### src/rtl/mem_arbiter.sv
// Two-port (IFU/LSU) round-robin arbiter in front of a single-ported memory.
// One transaction in flight: accept -> ISSUE -> DATA [-> HOLD] -> IDLE.
module mem_arbiter (
  input  logic        clk,
  input  logic        reset,
  input  logic        ifu_req_valid,
  output logic        ifu_req_ready,
  input  logic [63:0] ifu_addr,
  output logic        ifu_resp_valid,
  input  logic        ifu_resp_ready,
  output logic [63:0] ifu_rdata,
  input  logic        lsu_req_valid,
  output logic        lsu_req_ready,
  input  logic        lsu_wen,
  input  logic [63:0] lsu_addr,
  input  logic [63:0] lsu_wdata,
  input  logic [7:0]  lsu_wmask,
  output logic        lsu_resp_valid,
  input  logic        lsu_resp_ready,
  output logic [63:0] lsu_rdata,
  output logic        mem_valid,
  output logic        mem_wen,
  output logic [63:0] mem_raddr,
  output logic [63:0] mem_waddr,
  output logic [63:0] mem_wdata,
  output logic [7:0]  mem_wmask,
  input  logic [63:0] mem_rdata
);

  typedef enum logic [1:0] {IDLE, ISSUE, DATA, HOLD} state_t;

  state_t      state, state_nxt;
  logic        last_lsu, owner_lsu, wen_q;
  logic [63:0] addr_q, wdata_q, buf_q;
  logic [7:0]  wmask_q;
  logic        ifu_grant, lsu_grant, owner_ready, resp_active;
  logic [63:0] resp_data;

  always_comb begin
    state_nxt   = state;
    ifu_grant   = 1'b0;
    lsu_grant   = 1'b0;
    resp_active = 1'b0;
    resp_data   = '0;
    owner_ready = owner_lsu ? lsu_resp_ready : ifu_resp_ready;
    case (state)
      IDLE: begin
        // no grant while reset is held, so nothing is accepted during reset
        if (!reset) begin
          ifu_grant = ifu_req_valid && (!lsu_req_valid || last_lsu);
          lsu_grant = lsu_req_valid && !ifu_grant;
          if (ifu_grant || lsu_grant) state_nxt = ISSUE;
        end
      end
      ISSUE: state_nxt = DATA;
      DATA: begin
        resp_active = 1'b1;
        resp_data   = wen_q ? 64'd0 : mem_rdata;
        state_nxt   = owner_ready ? IDLE : HOLD;
      end
      HOLD: begin
        resp_active = 1'b1;
        resp_data   = buf_q;
        if (owner_ready) state_nxt = IDLE;
      end
      default: state_nxt = IDLE;
    endcase
  end

  always_ff @(posedge clk) begin
    if (reset) begin
      state     <= IDLE;
      last_lsu  <= 1'b1;
      owner_lsu <= 1'b0;
      wen_q     <= 1'b0;
      addr_q    <= '0;
      wdata_q   <= '0;
      wmask_q   <= '0;
      buf_q     <= '0;
    end else begin
      state <= state_nxt;
      if (ifu_grant || lsu_grant) begin
        owner_lsu <= lsu_grant;
        last_lsu  <= lsu_grant;
        addr_q    <= lsu_grant ? lsu_addr : ifu_addr;
        wen_q     <= lsu_grant && lsu_wen;
        wdata_q   <= lsu_grant ? lsu_wdata : 64'd0;
        wmask_q   <= lsu_grant ? lsu_wmask : 8'd0;
      end
      // memory data is only valid for one cycle; keep it for a stalled owner
      if (state == DATA && !owner_ready) buf_q <= resp_data;
    end
  end

  assign ifu_req_ready  = ifu_grant;
  assign lsu_req_ready  = lsu_grant;
  assign ifu_resp_valid = resp_active && !owner_lsu;
  assign lsu_resp_valid = resp_active && owner_lsu;
  assign ifu_rdata      = ifu_resp_valid ? resp_data : 64'd0;
  assign lsu_rdata      = lsu_resp_valid ? resp_data : 64'd0;

  assign mem_valid = (state == ISSUE);
  assign mem_wen   = wen_q;
  assign mem_raddr = addr_q;
  assign mem_waddr = addr_q;
  assign mem_wdata = wdata_q;
  assign mem_wmask = wmask_q;

endmodule
### config.mk
export PLATFORM = asap7
export DESIGN_NAME = mem_arbiter
export DESIGN_NICKNAME = d
export VERILOG_FILES = /design/src/rtl/mem_arbiter.sv
export SDC_FILE = /design/constraint.sdc
export NUM_CORES = 1
export LEC_CHECK = 0
export ABC_AREA = 1
export BUFFER_PORTS_ARGS = -buffer_cell BUFx2_ASAP7_75t_R
export CAP_MARGIN = 20
export CORE_UTILIZATION = 51
export CORNER = BC
export DETAILED_ROUTE_END_ITERATION = 7
export GPL_TIMING_DRIVEN = 0
export PLACE_DENSITY = 0.84
export SETUP_SLACK_MARGIN = 5.0
export SLEW_MARGIN = 20
export SYNTH_ARGS = -nofsm -noshare
export SYNTH_HDL_FRONTEND = slang
export SYNTH_SLANG_ARGS = --single-unit
export TNS_END_PERCENT = 30
### constraint.sdc
# times in ps, capacitances in fF
create_clock -name clk -period 190 [get_ports clk]
set_clock_uncertainty 10 [all_clocks]
set_input_delay 9.5 -clock clk [delete_from_list [all_inputs] [get_ports clk]]
set_output_delay 9.5 -clock clk [all_outputs]
set_load 1 [all_outputs]
### asap7_excerpts/config.mk
# Excerpt of asap7/config.mk
# The design's config.mk overrides what is set with ?=.
export DONT_USE_CELLS          = *x1p*_ASAP7* *xp*_ASAP7*
export DONT_USE_CELLS          += SDF* ICG*
export MIN_ROUTING_LAYER       ?= M2
export MIN_CLK_ROUTING_LAYER   ?= M4
export MAX_ROUTING_LAYER       ?= M7
### asap7_excerpts/tech.lef
# Excerpt of asap7/lef/asap7_tech_1x_201209.lef
LAYER M1
  TYPE ROUTING ;
  DIRECTION VERTICAL ;
  PITCH 0.036 ;
  WIDTH 0.018 ;
END M1
LAYER M2
  TYPE ROUTING ;
  DIRECTION HORIZONTAL ;
  WIDTH 0.018 ;
  PITCH 0.045 0.036 ;
END M2
LAYER M3
  TYPE ROUTING ;
  DIRECTION VERTICAL ;
  PITCH 0.036 ;
  WIDTH 0.018 ;
END M3
LAYER M4
  TYPE ROUTING ;
  DIRECTION HORIZONTAL ;
  PITCH 0.048 ;
  WIDTH 0.024 ;
END M4
LAYER M5
  TYPE ROUTING ;
  DIRECTION VERTICAL ;
  PITCH 0.048 ;
  WIDTH 0.024 ;
END M5
LAYER M6
  TYPE ROUTING ;
  DIRECTION HORIZONTAL ;
  PITCH 0.064 ;
  WIDTH 0.032 ;
END M6
LAYER M7
  TYPE ROUTING ;
  DIRECTION VERTICAL ;
  PITCH 0.064 ;
  WIDTH 0.032 ;
  TYPE ROUTING ;
  DIRECTION VERTICAL ;
END M7
# Excerpt of asap7/lef/asap7sc7p5t_28_R_1x_220121a.lef
SITE asap7sc7p5t
  CLASS CORE ;
  SIZE 0.054 BY 0.270 ;
END asap7sc7p5t
### asap7_excerpts/setRC.tcl
# Excerpt of asap7/setRC.tcl
# Resistance in kohm and capacitance in fF, per um of wire. Final timing uses extracted values instead.
set_layer_rc -layer M2 -resistance 4.62311E-02 -capacitance 1.84542E-01
set_layer_rc -layer M3 -resistance 3.63251E-02 -capacitance 1.53955E-01
set_layer_rc -layer M4 -resistance 2.03083E-02 -capacitance 1.89434E-01
set_layer_rc -layer M5 -resistance 1.93005E-02 -capacitance 1.71593E-01
set_layer_rc -layer M6 -resistance 1.18619E-02 -capacitance 1.76146E-01
set_layer_rc -layer M7 -resistance 1.25311E-02 -capacitance 1.47030E-01
set_wire_rc -signal -resistance 3.23151E-02 -capacitance 1.73323E-01
set_wire_rc -clock -resistance 5.13971E-02 -capacitance 1.44549E-01
### asap7_excerpts/cells.lib
/* Parts of the Liberty data used for synthesis and timing (excerpt, values as in the source).
   Cells: for some kinds of gate, the type with the most total area after synthesis (run 1). Some
   cells of the worst setup path after layout (run 1) are included. Delay tables are given for some
   arcs of that path, cut to the rows and columns near its slews and loads. Further tables are
   examples, with their first few index points only. Units and nominal conditions, the same in each
   file, are given once. Everything else is left out. */
/* asap7/lib/NLDM/asap7sc7p5t_AO_RVT_FF_nldm_211120.lib.gz */
library (asap7sc7p5t_AO_RVT_FF_nldm_211120) {
  delay_model : table_lookup;
  capacitive_load_unit (1,ff);
  leakage_power_unit : "1pW";
  time_unit : "1ps";
  voltage_unit : "1V";
  input_threshold_pct_fall : 50;
  input_threshold_pct_rise : 50;
  nom_temperature : 0;
  nom_voltage : 0.77;
  output_threshold_pct_fall : 50;
  output_threshold_pct_rise : 50;
  slew_lower_threshold_pct_fall : 10;
  slew_lower_threshold_pct_rise : 10;
  slew_upper_threshold_pct_fall : 90;
  slew_upper_threshold_pct_rise : 90;
  operating_conditions (PVT_0P77V_0C) {
    process : 1;
    temperature : 0;
    voltage : 0.77;
  }
  cell (AOI21x1_ASAP7_75t_R) {
    area : 0.11664;
    leakage_power () {
      value : 80.7926;
    }
    pin (Y) {
      direction : output;
      function : "(!A1 * !B) + (!A2 * !B)";
    }
    pin (A1) {
      direction : input;
      capacitance : 1.23979;
    }
    pin (A2) {
      direction : input;
      capacitance : 1.08977;
    }
    pin (B) {
      direction : input;
      capacitance : 1.24162;
    }
  }
}
/* asap7/lib/NLDM/asap7sc7p5t_INVBUF_RVT_FF_nldm_220122.lib.gz */
library (asap7sc7p5t_INVBUF_RVT_FF_nldm_211120) {
  lu_table_template (delay_template_7x7_x1) {
    variable_1 : input_net_transition;
    variable_2 : total_output_net_capacitance;
  }
  cell (BUFx3_ASAP7_75t_R) {
    area : 0.08748;
    pin (Y) {
      direction : output;
      function : "A";
      timing () {
        related_pin : "A";
        timing_sense : positive_unate;
        timing_type : combinational;
        cell_rise (delay_template_7x7_x1) {
          index_1 ("5, 10, 20");
          index_2 ("1.44, 2.88, 5.76, 11.52");
          values ( \
            "11.5991, 13.2707, 16.1685, 21.4832", \
            "13.1278, 14.7776, 17.6644, 22.9715", \
            "15.8255, 17.495, 20.3944, 25.6585" \
          );
        }
      }
    }
    pin (A) {
      direction : input;
      capacitance : 0.693513;
    }
  }
  cell (INVx3_ASAP7_75t_R) {
    area : 0.0729;
    pin (Y) {
      direction : output;
      function : "!A";
      timing () {
        related_pin : "A";
        timing_sense : negative_unate;
        timing_type : combinational;
        cell_fall (delay_template_7x7_x1) {
          index_1 ("10, 20, 40");
          index_2 ("1.44, 2.88, 5.76");
          values ( \
            "4.88319, 6.47355, 8.99894", \
            "6.05869, 8.23703, 11.5694", \
            "7.5174, 10.3766, 14.8628" \
          );
        }
      }
    }
    pin (A) {
      direction : input;
      capacitance : 1.95945;
    }
  }
}
/* asap7/lib/NLDM/asap7sc7p5t_OA_RVT_FF_nldm_211120.lib.gz */
library (asap7sc7p5t_OA_RVT_FF_nldm_211120) {
  lu_table_template (delay_template_7x7_x1) {
    variable_1 : input_net_transition;
    variable_2 : total_output_net_capacitance;
  }
  cell (OAI21x1_ASAP7_75t_R) {
    area : 0.11664;
    pin (Y) {
      direction : output;
      function : "(!A1 * !A2) + (!B)";
      timing () {
        related_pin : "A1";
        timing_sense : negative_unate;
        timing_type : combinational;
        cell_rise (delay_template_7x7_x1) {
          index_1 ("10, 20");
          index_2 ("2.88, 5.76");
          values ( \
            "14.7337, 22.0504", \
            "17.9575, 25.3339" \
          );
        }
      }
    }
    pin (A1) {
      direction : input;
      capacitance : 1.23921;
    }
    pin (A2) {
      direction : input;
      capacitance : 1.07892;
    }
    pin (B) {
      direction : input;
      capacitance : 1.37889;
    }
  }
}
/* asap7/lib/NLDM/asap7sc7p5t_SIMPLE_RVT_FF_nldm_211120.lib.gz */
library (asap7sc7p5t_SIMPLE_RVT_FF_nldm_250407) {
  lu_table_template (delay_template_7x7) {
    variable_1 : input_net_transition;
    variable_2 : total_output_net_capacitance;
  }
  power_lut_template (power_template_7x7) {
    variable_1 : input_transition_time;
    variable_2 : total_output_net_capacitance;
  }
  cell (AND2x2_ASAP7_75t_R) {
    area : 0.08748;
    pin (Y) {
      direction : output;
      function : "(A * B)";
      timing () {
        related_pin : "B";
        timing_sense : positive_unate;
        timing_type : combinational;
        cell_rise (delay_template_7x7) {
          index_1 ("20, 40, 80");
          index_2 ("1.44, 2.88, 5.76");
          values ( \
            "18.674, 21.1732, 25.5252", \
            "22.2, 24.7497, 29.1523", \
            "26.787, 29.3834, 33.8191" \
          );
        }
      }
    }
    pin (A) {
      direction : input;
      capacitance : 0.565527;
    }
    pin (B) {
      direction : input;
      capacitance : 0.577011;
    }
  }
  cell (NAND2x1_ASAP7_75t_R) {
    area : 0.08748;
    cell_leakage_power : 73.0228;
    leakage_power () {
      value : 73.0228;
    }
    pin (Y) {
      direction : output;
      function : "(!A) + (!B)";
      internal_power () {
        related_pin : "B";
        rise_power (power_template_7x7) {
          index_1 ("5, 10, 20");
          index_2 ("0.72, 1.44, 2.88");
          values ( \
            "0.258992, 0.283162, 0.305277", \
            "0.236216, 0.257186, 0.281577", \
            "0.228164, 0.240709, 0.257539" \
          );
        }
      }
    }
    pin (A) {
      direction : input;
      capacitance : 1.07898;
    }
    pin (B) {
      direction : input;
      capacitance : 1.08055;
    }
  }
  cell (NAND2x2_ASAP7_75t_R) {
    area : 0.1458;
    pin (Y) {
      direction : output;
      function : "(!A) + (!B)";
      timing () {
        related_pin : "B";
        timing_sense : negative_unate;
        timing_type : combinational;
        cell_fall (delay_template_7x7) {
          index_1 ("10, 20, 40");
          index_2 ("2.88, 5.76");
          values ( \
            "8.18775, 11.2237", \
            "10.1078, 13.9841", \
            "12.4305, 17.5801" \
          );
        }
      }
    }
    pin (A) {
      direction : input;
      capacitance : 2.09909;
    }
    pin (B) {
      direction : input;
      capacitance : 2.22176;
    }
  }
  cell (NOR2x2_ASAP7_75t_R) {
    area : 0.1458;
    pin (Y) {
      direction : output;
      function : "(!A * !B)";
      timing () {
        related_pin : "B";
        timing_sense : negative_unate;
        timing_type : combinational;
        cell_rise (delay_template_7x7) {
          index_1 ("5, 10, 20");
          index_2 ("2.88, 5.76");
          values ( \
            "8.06951, 11.8775", \
            "9.57951, 13.4041", \
            "12.0381, 16.54" \
          );
        }
      }
    }
    pin (A) {
      direction : input;
      capacitance : 2.10831;
    }
    pin (B) {
      direction : input;
      capacitance : 2.22658;
    }
  }
}
/* asap7/lib/NLDM/asap7sc7p5t_SEQ_RVT_FF_nldm_220123.lib */
library (asap7sc7p5t_SEQ_RVT_FF_nldm_220123) {
  lu_table_template (delay_template_7x7) {
    variable_1 : input_net_transition;
    variable_2 : total_output_net_capacitance;
  }
  power_lut_template (passive_power_template_7x1) {
    variable_1 : input_transition_time;
  }
  cell (DFFHQNx1_ASAP7_75t_R) {
    area : 0.2916;
    leakage_power () {
      value : 150.698;
    }
    pin (QN) {
      direction : output;
      function : "IQN";
      timing () {
        related_pin : "CLK";
        timing_sense : non_unate;
        timing_type : rising_edge;
        cell_rise (delay_template_7x7) {
          index_1 ("5, 10, 20");
          index_2 ("1.44, 2.88");
          values ( \
            "37.0862, 42.5329", \
            "38.6193, 44.0722", \
            "41.225, 46.6707" \
          );
        }
      }
    }
    pin (CLK) {
      direction : input;
      capacitance : 0.52201;
      internal_power () {
        when : "(!D * !QN)";
        fall_power (passive_power_template_7x1) {
          index_1 ("5, 10");
          values ( \
            "0.729938, 0.724046" \
          );
        }
      }
    }
    pin (D) {
      direction : input;
      capacitance : 0.62135;
    }
    ff (IQN,IQNN) {
      clocked_on : "CLK";
      next_state : "!D";
    }
  }
}
# --- Word-level counts from Yosys, hierarchy flattened ---
# Index checks and enable logic that the tools add are counted.
word_totals:
  ff_bits: 205
  in_bits: 271
  out_inout_bits: 334
classes:
  eq_ne: 5
  mux: 17
  reduce_logical: 16
op_table:
  columns: ["cell", "n"]
  rows:
  - ["64-bit two-way mux", 5]
  - ["64-bit one-hot mux with 2 select lines", 1]
  - ["8-bit two-way mux", 1]
  - ["2-bit one-hot mux with 4 select lines", 1]
  - ["1-bit logical AND", 6]
  - ["1-bit two-way mux", 6]
  - ["2-bit two-way mux", 3]
  - ["2-bit equality test (second input constant)", 2]
  - ["1-bit logical NOT", 4]
  - ["2-bit != test (second input constant)", 2]
  - ["1-bit logical OR", 3]
  - ["2-bit by 1-bit equality test with 1-bit output (second input constant)", 1]
  - ["2-bit logical NOT", 1]
  - ["2-bit AND reduction", 1]
  - ["2-bit OR reduction", 1]

# --- Longest topological paths before layout ---
# Gate-level depths: netlist (run 1).
depth:
  word_depth: 8
  mapped_depth: 8

# --- Worst setup path before layout (run 1) ---
# Ideal clock, no wire load.
synth_timing:
  kind: "register -> register"
  startpoint: "register state[1]"
  endpoint: "register addr_q[0], in the netlist mem_raddr[0]"
  setup_time_ps: 15.1
  t_arrival_ps: 157.4
  t_required_ps: 164.9
  slack_ps: 7.5
  stages_incl_launch_ff: 9
  path_buffers: 3
  period_less_slack_ps: 182.5
  path_cell_list: "DFFHQNx1 > BUFx4f > AND2x4 > NAND2x2 > BUFx3 > BUFx3 > OAI21x1 > NAND2x1 > AOI21x1"
synth_between:
  elab_chain_len: 3
synth_rtl:
  columns: ["element", "line_no", "text"]
  rows:
  - ["start, declared", "32", "state_t state, state_nxt;"]
  - ["start signal, assigned", "81", "state <= state_nxt;"]
  - ["2-bit logical NOT (*)", "46", "case (state)"]
  - ["1-bit two-way mux", "46", null]
  - ["64-bit two-way mux or 1-bit logical OR (tied branches)", "85, 82", null]
  - ["end signal, assigned", "85", "addr_q <= lsu_grant ? lsu_addr : ifu_addr;"]
  - ["end, declared", "34", "logic [63:0] addr_q, wdata_q, buf_q;"]
# Every way passes the cells marked *; elsewhere a longest branch is shown, timed or not.
# A chain may end at the register's enable or synchronous reset.

# --- Final worst setup path (run 1) ---
layout_timing:
  startpoint: "register state[0]"
  endpoint: "output ifu_rdata[19]"
layout_between:
  elab_chain_len: 5
layout_rtl:
  columns: ["element", "line_no", "text"]
  rows:
  - ["2-bit equality test", "46", null]
  - ["2-bit OR reduction (no source line)", null, null]
  - ["1-bit two-way mux", "46", null]
  - ["1-bit logical AND", "97", "assign ifu_resp_valid = resp_active && !owner_lsu;"]
  - ["64-bit two-way mux (*)", "99", "assign ifu_rdata = ifu_resp_valid ? resp_data : 64'd0;"]
  - ["end, declared", "11", "output logic [63:0] ifu_rdata,"]
# Marks and branches as above.

# --- Use of the excerpt's cells after synthesis (run 1) ---
synth_cells_by_type:
  columns: ["lib_cell", "n", "area_um2"]
  rows:
  - ["DFFHQNx1", 205, 59.778]
  - ["NAND2x1", 261, 22.832]
  - ["AOI21x1", 136, 15.863]
  - ["OAI21x1", 130, 15.163]
  - ["AND2x2", 129, 11.285]
  - ["BUFx3", 38, 3.324]
  - ["NAND2x2", 4, 0.583]
  - ["NOR2x2", 3, 0.437]
  - ["types not in the excerpt (13)", 843, 58.407]
  - ["total", 1749, 187.674]

# --- Cell delays on the worst setup path of the routed design (run 1) ---
# Loads are pin plus wire capacitance. Wire resistance can move a delay away from a plain table lookup.
layout_path_start:
  kind: "register -> output"
  launch_clk_at_ps: 72.8
layout_path_arcs:
  columns: ["lib_cell", "pins", "edges", "input_wire_delay_ps", "input_slew_ps", "load_cap_fF", "cell_delay_ps", "out_arrival_ps"]
  rows:
  - ["DFFHQNx1", "CLK -> QN", "rise -> rise", 0.0, 13.2, 1.52, 39.7, 112.4]
  - ["BUFx3", "A -> Y", "rise -> rise", 0.3, 17.8, 5.95, 19.5, 132.2]
  - ["INVx3", "A -> Y", "rise -> fall", 1.3, 16.3, 2.46, 6.9, 140.4]
  - ["NOR2x2", "B -> Y", "fall -> rise", 0.3, 8.4, 4.39, 10.8, 151.4]
  - ["NAND2x2", "B -> Y", "rise -> fall", 1.0, 17.7, 4.83, 11.8, 164.2]
  - ["BUFx6f", "A -> Y", "fall -> fall", 1.0, 17.7, 12.27, 18.0, 183.2]
  - ["BUFx6f", "A -> Y", "fall -> fall", 4.5, 20.8, 7.47, 18.5, 206.1]
  - ["OAI21x1", "A1 -> Y", "fall -> rise", 1.9, 12.2, 3.15, 15.9, 224.0]
  - ["AND2x2", "B -> Y", "rise -> rise", 0.6, 24.6, 1.26, 19.1, 243.7]
  - ["BUFx3", "A -> Y", "rise -> rise", 0.2, 8.2, 1.66, 12.8, 256.7]
layout_path_end:
  t_arrival_ps: 257.0
  t_required_ps: 170.5
  slack_ps: -86.5

==> results of run 1 <==
kinds of logic after synthesis:
group	after synthesis	share of synthesized area (%)
buffers and inverters	531	15.7
AO/OA/AOI/OAI	382	22.0
AND/OR/NAND/NOR	631	30.4
flip-flops	205	31.9
placed cells by master (no fill, tap or decap), types with 3 or more instances in the layout:
cell type and n:
BUFx4 3, NOR2x2 10, BUFx3 218, BUFx2 1746, INVx1 343, AND2x2 129, NAND2x2 7, OAI21x1 130
BUFx12f 13, DFFHQNx1 203, AOI21x1 136, AND3x1 17, AO21x1 113, INVx3 4, BUFx6f 54, BUFx8 21
OR2x2 47, BUFx4f 16, NAND3x1 18, NAND2x1 259, NOR2x1 145, INVx2 9
Yosys cell counts, types with 2 or more instances:
cell and number:
AND2x2 129, AND3x1 17, AO21x1 113, AOI211x1 2, AOI21x1 136, BUFx2 127, BUFx3 38, BUFx4f 11
DFFHQNx1 205, INVx1 351, INVx2 3, NAND2x1 261, NAND2x2 4, NAND3x1 18, NOR2x1 151, NOR2x2 3
OAI21x1 130, OR2x2 47
critical path, cell delays in order, from the launching register on:
cell and delay [ps]:
DFFHQNx1 40, BUFx3 19, INVx3 7, NOR2x2 11, NAND2x2 12, BUFx6f 18
BUFx6f 19, OAI21x1 16, AND2x2 19, BUFx3 13
area by class of cell:
cell class,count,area (µm²)
tap,140,4.08
inverter,354,15.7
fill,631,18.3
timing repair buffer,1859,140
sequential,205,59.8
buffer,177,18.5
clock buffer,37,5.63
clock inverter,2,0.146
multi-input combinational,1015,99.1
per-stage QoR:
stage          area [µm²]  utilization [%]  hold slack [ps]
2_1_floorplan         188                -             3.08
3_3_place_gp          236             65.2             15.9
3_5_place_dp          236             65.2             16.4
4_1_cts               289             80.0            -60.1
5_1_grt               343             94.9            -6.85
6_report              343             94.9            -6.85
worst max path at each step:
stage / depth (start not counted) / to / slack, ps / start
after floorplan: 8 / mem_raddr[0] / 7 / state[1]
final: 9 / ifu_rdata[19] / -86 / state[0]
after global routing: 9 / ifu_rdata[19] / -86 / state[0]
after CTS: 9 / ifu_rdata[31] / -72 / state[0]
after global placement: 8 / lsu_rdata[3] / -16 / state[0]
after detailed placement: 8 / lsu_rdata[3] / -18 / state[0]
power groups by stage:
stage | logic (mW) | clock network (mW) | registers (mW)
finish | 2.65 | 1.40 | 1.99
global route | 2.68 | 1.41 | 1.99
CTS | 2.04 | 1.34 | 1.96
detailed placement | 1.64 | 0 | 2.01
global placement | 1.63 | 0 | 2.00
floorplan | 1.15 | 0 | 1.99
layer usage:
metal	vias to the layer above	part of all wire (%)	wire length (µm)	global-route usage (%)
M1	8923	-	-	-
M2	13100	25	2640	33.7
M3	3889	47	4990	39.7
M4	957	18	1910	7.52
M5	18	9.6	1020	6.36
M6	4	0.17	18	0
M7	-	0	0	0
sequential cells by signal (all words and copies together), names as in the netlist:
register / cells
last_lsu: 1
mem_raddr: 64
mem_wdata: 64
buf_q: 64
state: 2
mem_wen: 1
mem_wmask: 8
owner_lsu: 1
timing repair:
action                     4_1_cts  5_1_grt
gates cloned                     6        3
setup buffers                   47       50
setup endpoints to repair      311      344
hold endpoints to repair       205      170
hold buffers                   520      632
pin swaps                       63       74
resized for setup              195      108
==> results.ini, run 1 <==
[worst_hold_path]
hp-start=ifu_addr[43]
min_path_type=input pin to register
hold-path-endpoint=mem_raddr[43]
hold_depth=8

[floorplan]
pin_count=605
die_h_um=21.2
die_w_um=21.2
start_util_pct=51.9
die-area_um2=449
coreArea_um2=361
num_rows=70

[cts]
ctsRootBufferMaster=BUFx4
htreeDepth=1
clk_latency_ps=74
cts_sinks=205
clockBufferDepth=3
numCtsBuffers=24
cts.clk_slew.worst_paths_ps=15
cts_tree=done

[synth]
synth_warnings=1
synth-async-reset-ratio_pct=0
synthTopCellsByArea=DFFHQNx1 32%, NAND2x1 12%, AOI21x1 8.5%, INVx1 8.2%, OAI21x1 8.1%
syn_avg_cell_area_um2=0.107
syn_area_um2=188
synth_cell_types=21
synthFlopType=DFFHQNx1
ys_seq_area_share_pct=31.9
syn_inst=1749
synth_top_area_share_pct=31.9
yosys.area.top_type=DFFHQNx1
ys_ff_latch=205
syn-num-nets=2020

[sta]
whs_ps=-6.85
rsz0062_at_grt=yes
maxSlewViolCount=0
period_share_pct=146
worst_pin_slew_ps=58.3
hold_viol_final=8
slew_headroom_pct=81.8
period_needed_ps=276
fmax_mhz=3620
fin_ws_ps=-86.5
setup_viol=336
final.setup.tns_ps=-18230

[power_and_ir_drop]
switchingPower_mw=2.10
p_seq_share_pct=33.0
ir_worst_vdd_uv=9580
clockPowerShare_pct=23.1
switching_share_pct=34.8
leakagePower_nw=226
power_frac_comb_pct=43.9
powerDensity_mw_per_mm2=17600
p_int_mw=3.94
p_total_mw=6.04

[layout]
drive_above_1_share_pct=62.6
diodes=0
stdcell_count=3789
areaGrowthSynthToFinish_pct=82.8
fin_nets=3907

[critical_path]
rr_endpoint=mem_wdata[33]
crit_path_end_kind=output port
crit_required_ps=171
rr_worst_depth=13
worstPathMaxFanout=5
worstPathArrival_ps=257
startpoint_type=register
r2r_setup_slack_ps=-70
reg2reg_from=state[0]
crit_type=register to output port

[route]
dr_total_vias=26891
via_per_inst=7.10
drtPass1Iterations=4
drtAntennaViolNets=0
drc_errors=0
drt_wl_total_mm=10.6
drtIter0Drc=567
wl_per_cell_um=2.79

[placement]
portBuffers=603
place_ws_ps=-17.5
dpl.cell_count=2492
dpl.hpwl_mm=4.37
place.gp.congestion=0.613

[global_route]
grt_use_total_pct=18.0
grt_pass1_wl_mm=10.5
grt_start_max_net_pins=13
grt_pass1_vias=20146
gr-total-overflow=0

[run]
cap_violations=0

[run_status]
violations=hold timing, setup timing
status=finished, violations left

Note: power is estimated with default switching activity, not from simulation.
==> run 2: changes to the inputs <==
--- a/config.mk
+++ b/config.mk
@@ -5,14 +5,15 @@
 export SDC_FILE = /design/constraint.sdc
 export NUM_CORES = 1
 export LEC_CHECK = 0
-export ABC_AREA = 1
+export ABC_AREA = 0
 export BUFFER_PORTS_ARGS = -buffer_cell BUFx2_ASAP7_75t_R
 export CAP_MARGIN = 20
-export CORE_UTILIZATION = 51
+export CORE_AREA = 1 1 19.7 19.9
 export CORNER = BC
 export DETAILED_ROUTE_END_ITERATION = 7
+export DIE_AREA = 0 0 20.7 20.9
 export GPL_TIMING_DRIVEN = 0
-export PLACE_DENSITY = 0.84
+export PLACE_DENSITY = 0.78
 export SETUP_SLACK_MARGIN = 5.0
 export SLEW_MARGIN = 20
 export SYNTH_ARGS = -nofsm -noshare
==> run 2 against run 1 <==
  * The run still ends with hold timing, setup timing unresolved
  * Hold slack got worse by 19 ps
  * Power shrank 14%
  * Register-to-register slack improved by 46 ps
  * Critical path type unchanged
  * Largest cell class unchanged
==> results.ini, run 2 <==
[cts]
ctsRootBufferMaster=BUFx4
htreeDepth=1
clk_latency_ps=71
cts.clk_slew.worst_paths_ps=16
cts_sinks=205
cts_tree=done
clockBufferDepth=3
numCtsBuffers=24

[global_route]
grt_pass1_vias=16586
grt_use_total_pct=16.0
grt_start_max_net_pins=13
gr-total-overflow=0
grt_pass1_wl_mm=8.84

[synth]
synth_warnings=1
synth_cell_types=24
syn_inst=1308
synth_top_area_share_pct=38.5
yosysMostFrequentCell=DFFHQNx1
syn_area_um2=155
synthFlopType=DFFHQNx1
yosys.area.top_type=DFFHQNx1
synthTopCellsByArea=DFFHQNx1 38%, OA21x2 7.9%, AO32x1 7.8%, BUFx2 7.4%, AND2x2 7.4%
synth_commonest_cells=205 x DFFHQNx1, 204 x INVx1, 158 x BUFx2
synth-async-reset-ratio_pct=0
ys_seq_area_share_pct=38.5
ys_ff_latch=205
syn-num-nets=1579
syn_avg_cell_area_um2=0.119

[layout]
regArea_um2=59.8
multi_input_area_um2=72.9
diodes=0
drive_above_1_share_pct=73.8
layout_commonest_cell=BUFx2
fin_area_um2=283
final_cell_mix=1571 x BUFx2, 202 x DFFHQNx1, 201 x INVx1
fillCellCount=1009
areaGrowthSynthToFinish_pct=82.3
fin_nets=3147

[route]
top_layer=M7
drt_wl_total_mm=8.13
wl_per_cell_um=2.69
drc_errors=0
route.m3.wl_mm=4.04
drtIter0Drc=489
wl_m4_mm=1.31
wl_m2_mm=2.05
drtAntennaViolNets=0
via_per_inst=7.21
drtPass1Iterations=4
dr_total_vias=21806

[critical_path]
crit_required_ps=171
crit_path_end_kind=output port
worstPathArrival_ps=229
worstPathMaxFanout=10
startpoint_type=register
crit_type=register to output port

[run_status]
status=finished, violations left
violations=hold timing, setup timing

[sta]
whs_ps=-25.4
slew_headroom_pct=74.1
fmax_mhz=4020
fin_ws_ps=-58.9
hold_viol_final=76
final.setup.tns_ps=-7767
setup_viol=240
maxSlewViolCount=0
period_share_pct=131
rsz0062_at_grt=yes
period_needed_ps=249
worst_pin_slew_ps=82.9

[floorplan]
start_util_pct=44.8
die_w_um=20.7
num_rows=69
pin_count=605
die-area_um2=433
coreArea_um2=347
die_h_um=20.9

[power_and_ir_drop]
p_total_mw=5.22
switching_share_pct=29.4
p_seq_share_pct=35.7
power_frac_comb_pct=37.4
leakagePower_nw=182
clockPowerShare_pct=26.9
powerDensity_mw_per_mm2=18400
switchingPower_mw=1.54
p_int_mw=3.68
ir_worst_vdd_uv=6840

[placement]
dpl_cell_area_um2=204
portBuffers=604
place.gp.congestion=0.665
dpl.hpwl_mm=4.35

[run]
cap_violations=0

[worst_hold_path]
min_path_type=input pin to register

## run 2: repair_timing
| item | in CTS | in global routing |
|---|---|---|
| setup buffers | 9 | 0 |
| gates resized for setup | 209 | 41 |
| hold buffers | 421 | 505 |
| setup endpoints to repair | 319 | 329 |
| pin swaps | 68 | 18 |
| endpoints found under the hold margin | 205 | 204 |
| gates cloned | 3 | 0 |
## run 2: power groups by stage
stage	Sequential (mW)	Clock (mW)	Combinational [mW]
after floorplan	1.90	0	0.838
after global placement	1.90	0	1.29
after detailed placement	1.91	0	1.30
after CTS	1.86	1.37	1.60
after global routing	1.87	1.44	1.99
final	1.87	1.40	1.95
## run 2: layer usage
| layer | GRT usage [%] | vias to the layer above |
|---|---|---|
| M7 | 0 | - |
| M6 | 0 | 2 |
| M5 | 5.87 | 4 |
| M4 | 7.30 | 663 |
| M3 | 34.1 | 2901 |
| M2 | 30.5 | 10739 |
| M1 | - | 7497 |
## run 2: final timing paths
kind	start	end	slack, ps	cells past startpoint
worst min-delay path	ifu_addr[7]	mem_raddr[7]	-25	5
worst max-delay path	state[0]	lsu_rdata[37]	-59	6
worst max register to register	state[0]	mem_wdata[10]	-24	7
worst min register to register	buf_q[55]	buf_q[55]	34	2
## run 2: area by class of cell
class | instances | area share [%]
Sequential cell | 205 | 21.1
Clock inverter | 1 | 0.0257
Inverter | 206 | 3.22
Buffer | 187 | 6.14
Multi-Input combinational cell | 711 | 25.7
Tap cell | 138 | 1.42
Timing Repair Buffer | 1541 | 40.3
Clock buffer | 37 | 2.07
## run 2: cell families after synthesis
group,count (synthesis),share of synthesized area (%)
flops,205,38.5
simple gates,291,16.6
buf+inv,393,15.5
compound gates,419,29.5
## run 2: critical path: stages (launching register included)
cell and delay, ps:
DFFHQNx2 52, INVx2 14, BUFx6f 18, BUFx6f 16
AO22x1 21, AND2x2 18, BUFx2 15
## run 2: per-stage QoR
stage               util, %  setup slack, ps  cells
finish                 81.6            -58.9   3026
global route           81.6            -65.5   3026
CTS                    70.8            -53.8   2521
detailed placement     58.6            -8.40   2050
global placement       58.6            -8.52   2050
floorplan                 -             6.29   1308
==> run 3: changes to the inputs <==
--- a/config.mk
+++ b/config.mk
@@ -6,14 +6,14 @@
 export NUM_CORES = 1
 export LEC_CHECK = 0
 export ABC_AREA = 0
-export BUFFER_PORTS_ARGS = -buffer_cell BUFx2_ASAP7_75t_R
+export ABC_CLOCK_PERIOD_IN_PS = 190
 export CAP_MARGIN = 20
-export CORE_AREA = 1 1 19.7 19.9
+export CORE_AREA = 1 1 19.9 20.1
 export CORNER = BC
 export DETAILED_ROUTE_END_ITERATION = 7
-export DIE_AREA = 0 0 20.7 20.9
+export DIE_AREA = 0 0 20.9 21.1
+export DONT_BUFFER_PORTS = 1
 export GPL_TIMING_DRIVEN = 0
-export PLACE_DENSITY = 0.78
 export SETUP_SLACK_MARGIN = 5.0
 export SLEW_MARGIN = 20
 export SYNTH_ARGS = -nofsm -noshare
==> run 3 against run 2 <==
  * The flow still finishes with violations (hold timing, setup timing)
  * Utilization shrank 20 points
  * Maximum frequency is 7.7% higher
  * Sequential power hardly changed
  * Non-clock buffer count is 862 lower
  * Critical path type unchanged
  * Critical endpoint is now ifu_rdata[46]
==> results.ini, run 3 (synthesis results as in run 2) <==
[cts]
htreeDepth=1
numCtsBuffers=24
clockBufferDepth=3
cts_tree=done
cts_sinks=205
cts.clk_slew.worst_paths_ps=13
clk_latency_ps=72
ctsRootBufferMaster=BUFx4

[sta]
whs_ps=-56.9
setup_viol=266
maxSlewViolCount=0
worst_pin_slew_ps=83.8
slew_headroom_pct=73.8
hold_viol_final=191
period_share_pct=122
fmax_mhz=4330
rsz0062_at_grt=yes
final.setup.tns_ps=-6075
period_needed_ps=231
fin_ws_ps=-41.1

[critical_path]
cp_top_family=flip-flops
critPathSlowestCell=DFFHQNx1
crit_required_ps=171
crit_path_frequent_cell=BUFx6f
critical_path_depth=5
crit_path_end_kind=output port
slowest_delay_ps=47
cp_cell_sequence=INVx2 -> BUFx6f -> BUFx6f -> AO22x1 -> AND2x2
reg2reg_from=owner_lsu
rr_endpoint=buf_q[25]
crit_path_end=ifu_rdata[46]
crit_type=register to output port
r2r_setup_slack_ps=-15
cp-startpoint=state[0]
critPathBufInv=3
rr_worst_depth=7
worstPathArrival_ps=212
startpoint_type=register
worstPathMaxFanout=10

[route]
drc_errors=0
drtPass1Iterations=4
drtIter0Drc=239
wl_m2_mm=1.74
drtAntennaViolNets=0
wl_m4_um=854
wl_per_cell_um=2.58
dr_total_vias=15801
route.m3.wl_mm=2.64
drt_wl_total_mm=5.58
via_per_inst=7.29

[floorplan]
coreArea_um2=356
die_w_um=20.9
start_util_pct=43.6
die-area_um2=441
pin_count=605
num_rows=70
die_h_um=21.1

[power_and_ir_drop]
ir_worst_vdd_uv=5780
leakagePower_nw=136
powerDensity_mw_per_mm2=21400
p_total_mw=4.68

[placement]
portBuffers=0
dpl.hpwl_mm=3.77
place.gp.congestion=0.620
dpl.cell_count=1448

[layout]
fin_nets=2284
utilization_pct=61.5
stdcell_count=2167
drive_above_1_share_pct=61.3
multi_input_area_um2=72.4
final_cell_mix=792 x BUFx2, 203 x INVx1, 203 x DFFHQNx1
layout_commonest_cell=BUFx2
areaGrowthSynthToFinish_pct=40.9
regArea_um2=59.8
diodes=0
fillCellCount=1631

[global_route]
grt_pass1_vias=12766
grt_start_max_net_pins=13
grt_use_total_pct=13.0
grt_pass1_wl_mm=7.31
gr-total-overflow=0

[run_status]
status=finished, violations left
violations=hold timing, setup timing

[run]
cap_violations=0

[worst_hold_path]
min_path_type=input pin to register

-- run 3: cell types whose count changed in the layout (fill, tap and decap cells not counted), sizes merged --
cell and delta:
AND2 -1, INV -1, BUF -859
-- run 3: through the flow --
step / setup WS (ps) / instance area (µm²) / hold WS, ps
final: -41.1 / 219 / -56.9
after global routing: -50.6 / 219 / -60.7
after CTS: -40.4 / 190 / -72.6
after detailed placement: -11.0 / 160 / -3.77
after global placement: -11.1 / 160 / -3.78
after floorplan: 6.29 / 155 / -5.77
-- run 3: cell type report --
cell class	count	share of cell area (%)
Tap cell	140	1.86
Buffer	187	7.93
Multi-Input combinational cell	710	33.0
Clock buffer	40	2.84
Sequential cell	205	27.3
Inverter	206	4.13
Timing Repair Buffer	679	22.9
-- run 3: power by group --
group          switching, mW  total, mW  internal (mW)  leakage (nW)
Sequential            0.0436       1.85           1.81          33.5
Combinational          0.662       1.40          0.741          97.0
Clock                  0.602       1.42          0.822          5.31
-- run 3: how the worst min path moves through the flow --
stage                      start  endpoint  cells after the start  slack, ps
floorplan                  reset  state[0]                      1         -6
global placement           reset  state[0]                      1         -4
detailed placement         reset  state[0]                      1         -4
CTS                 mem_rdata[7]  buf_q[7]                      1        -73
global route        mem_rdata[7]  buf_q[7]                      2        -61
finish              mem_rdata[7]  buf_q[7]                      2        -57
-- run 3: per-layer routing --
metal / up-vias / GRT usage (%) / share of wire (%)
M7: - / 0 / 0
M6: 4 / 0 / 0
M5: 6 / 4.90 / 6.2
M4: 390 / 7.47 / 15
M3: 1610 / 25.3 / 47
M2: 8019 / 26.1 / 31
M1: 5772 / - / -
-- run 3: timing repair --
item                                   in CTS  in global routing
resized for setup                          75                 65
gates cloned                                1                  2
setup endpoints to repair                 319                325
endpoints found under the hold margin     205                205
setup buffers                              10                  1
pin swaps                                   2                  8
hold buffers                              301                364
-- run 3: worst reg2reg max path, stage delays in order (launching register included) --
cell	delay, ps
DFFHQNx1	40
BUFx3	17
AND2x4	14
AO211x2	15
BUFx2	20
OA21x2	35
BUFx6f	24
AO32x1	21
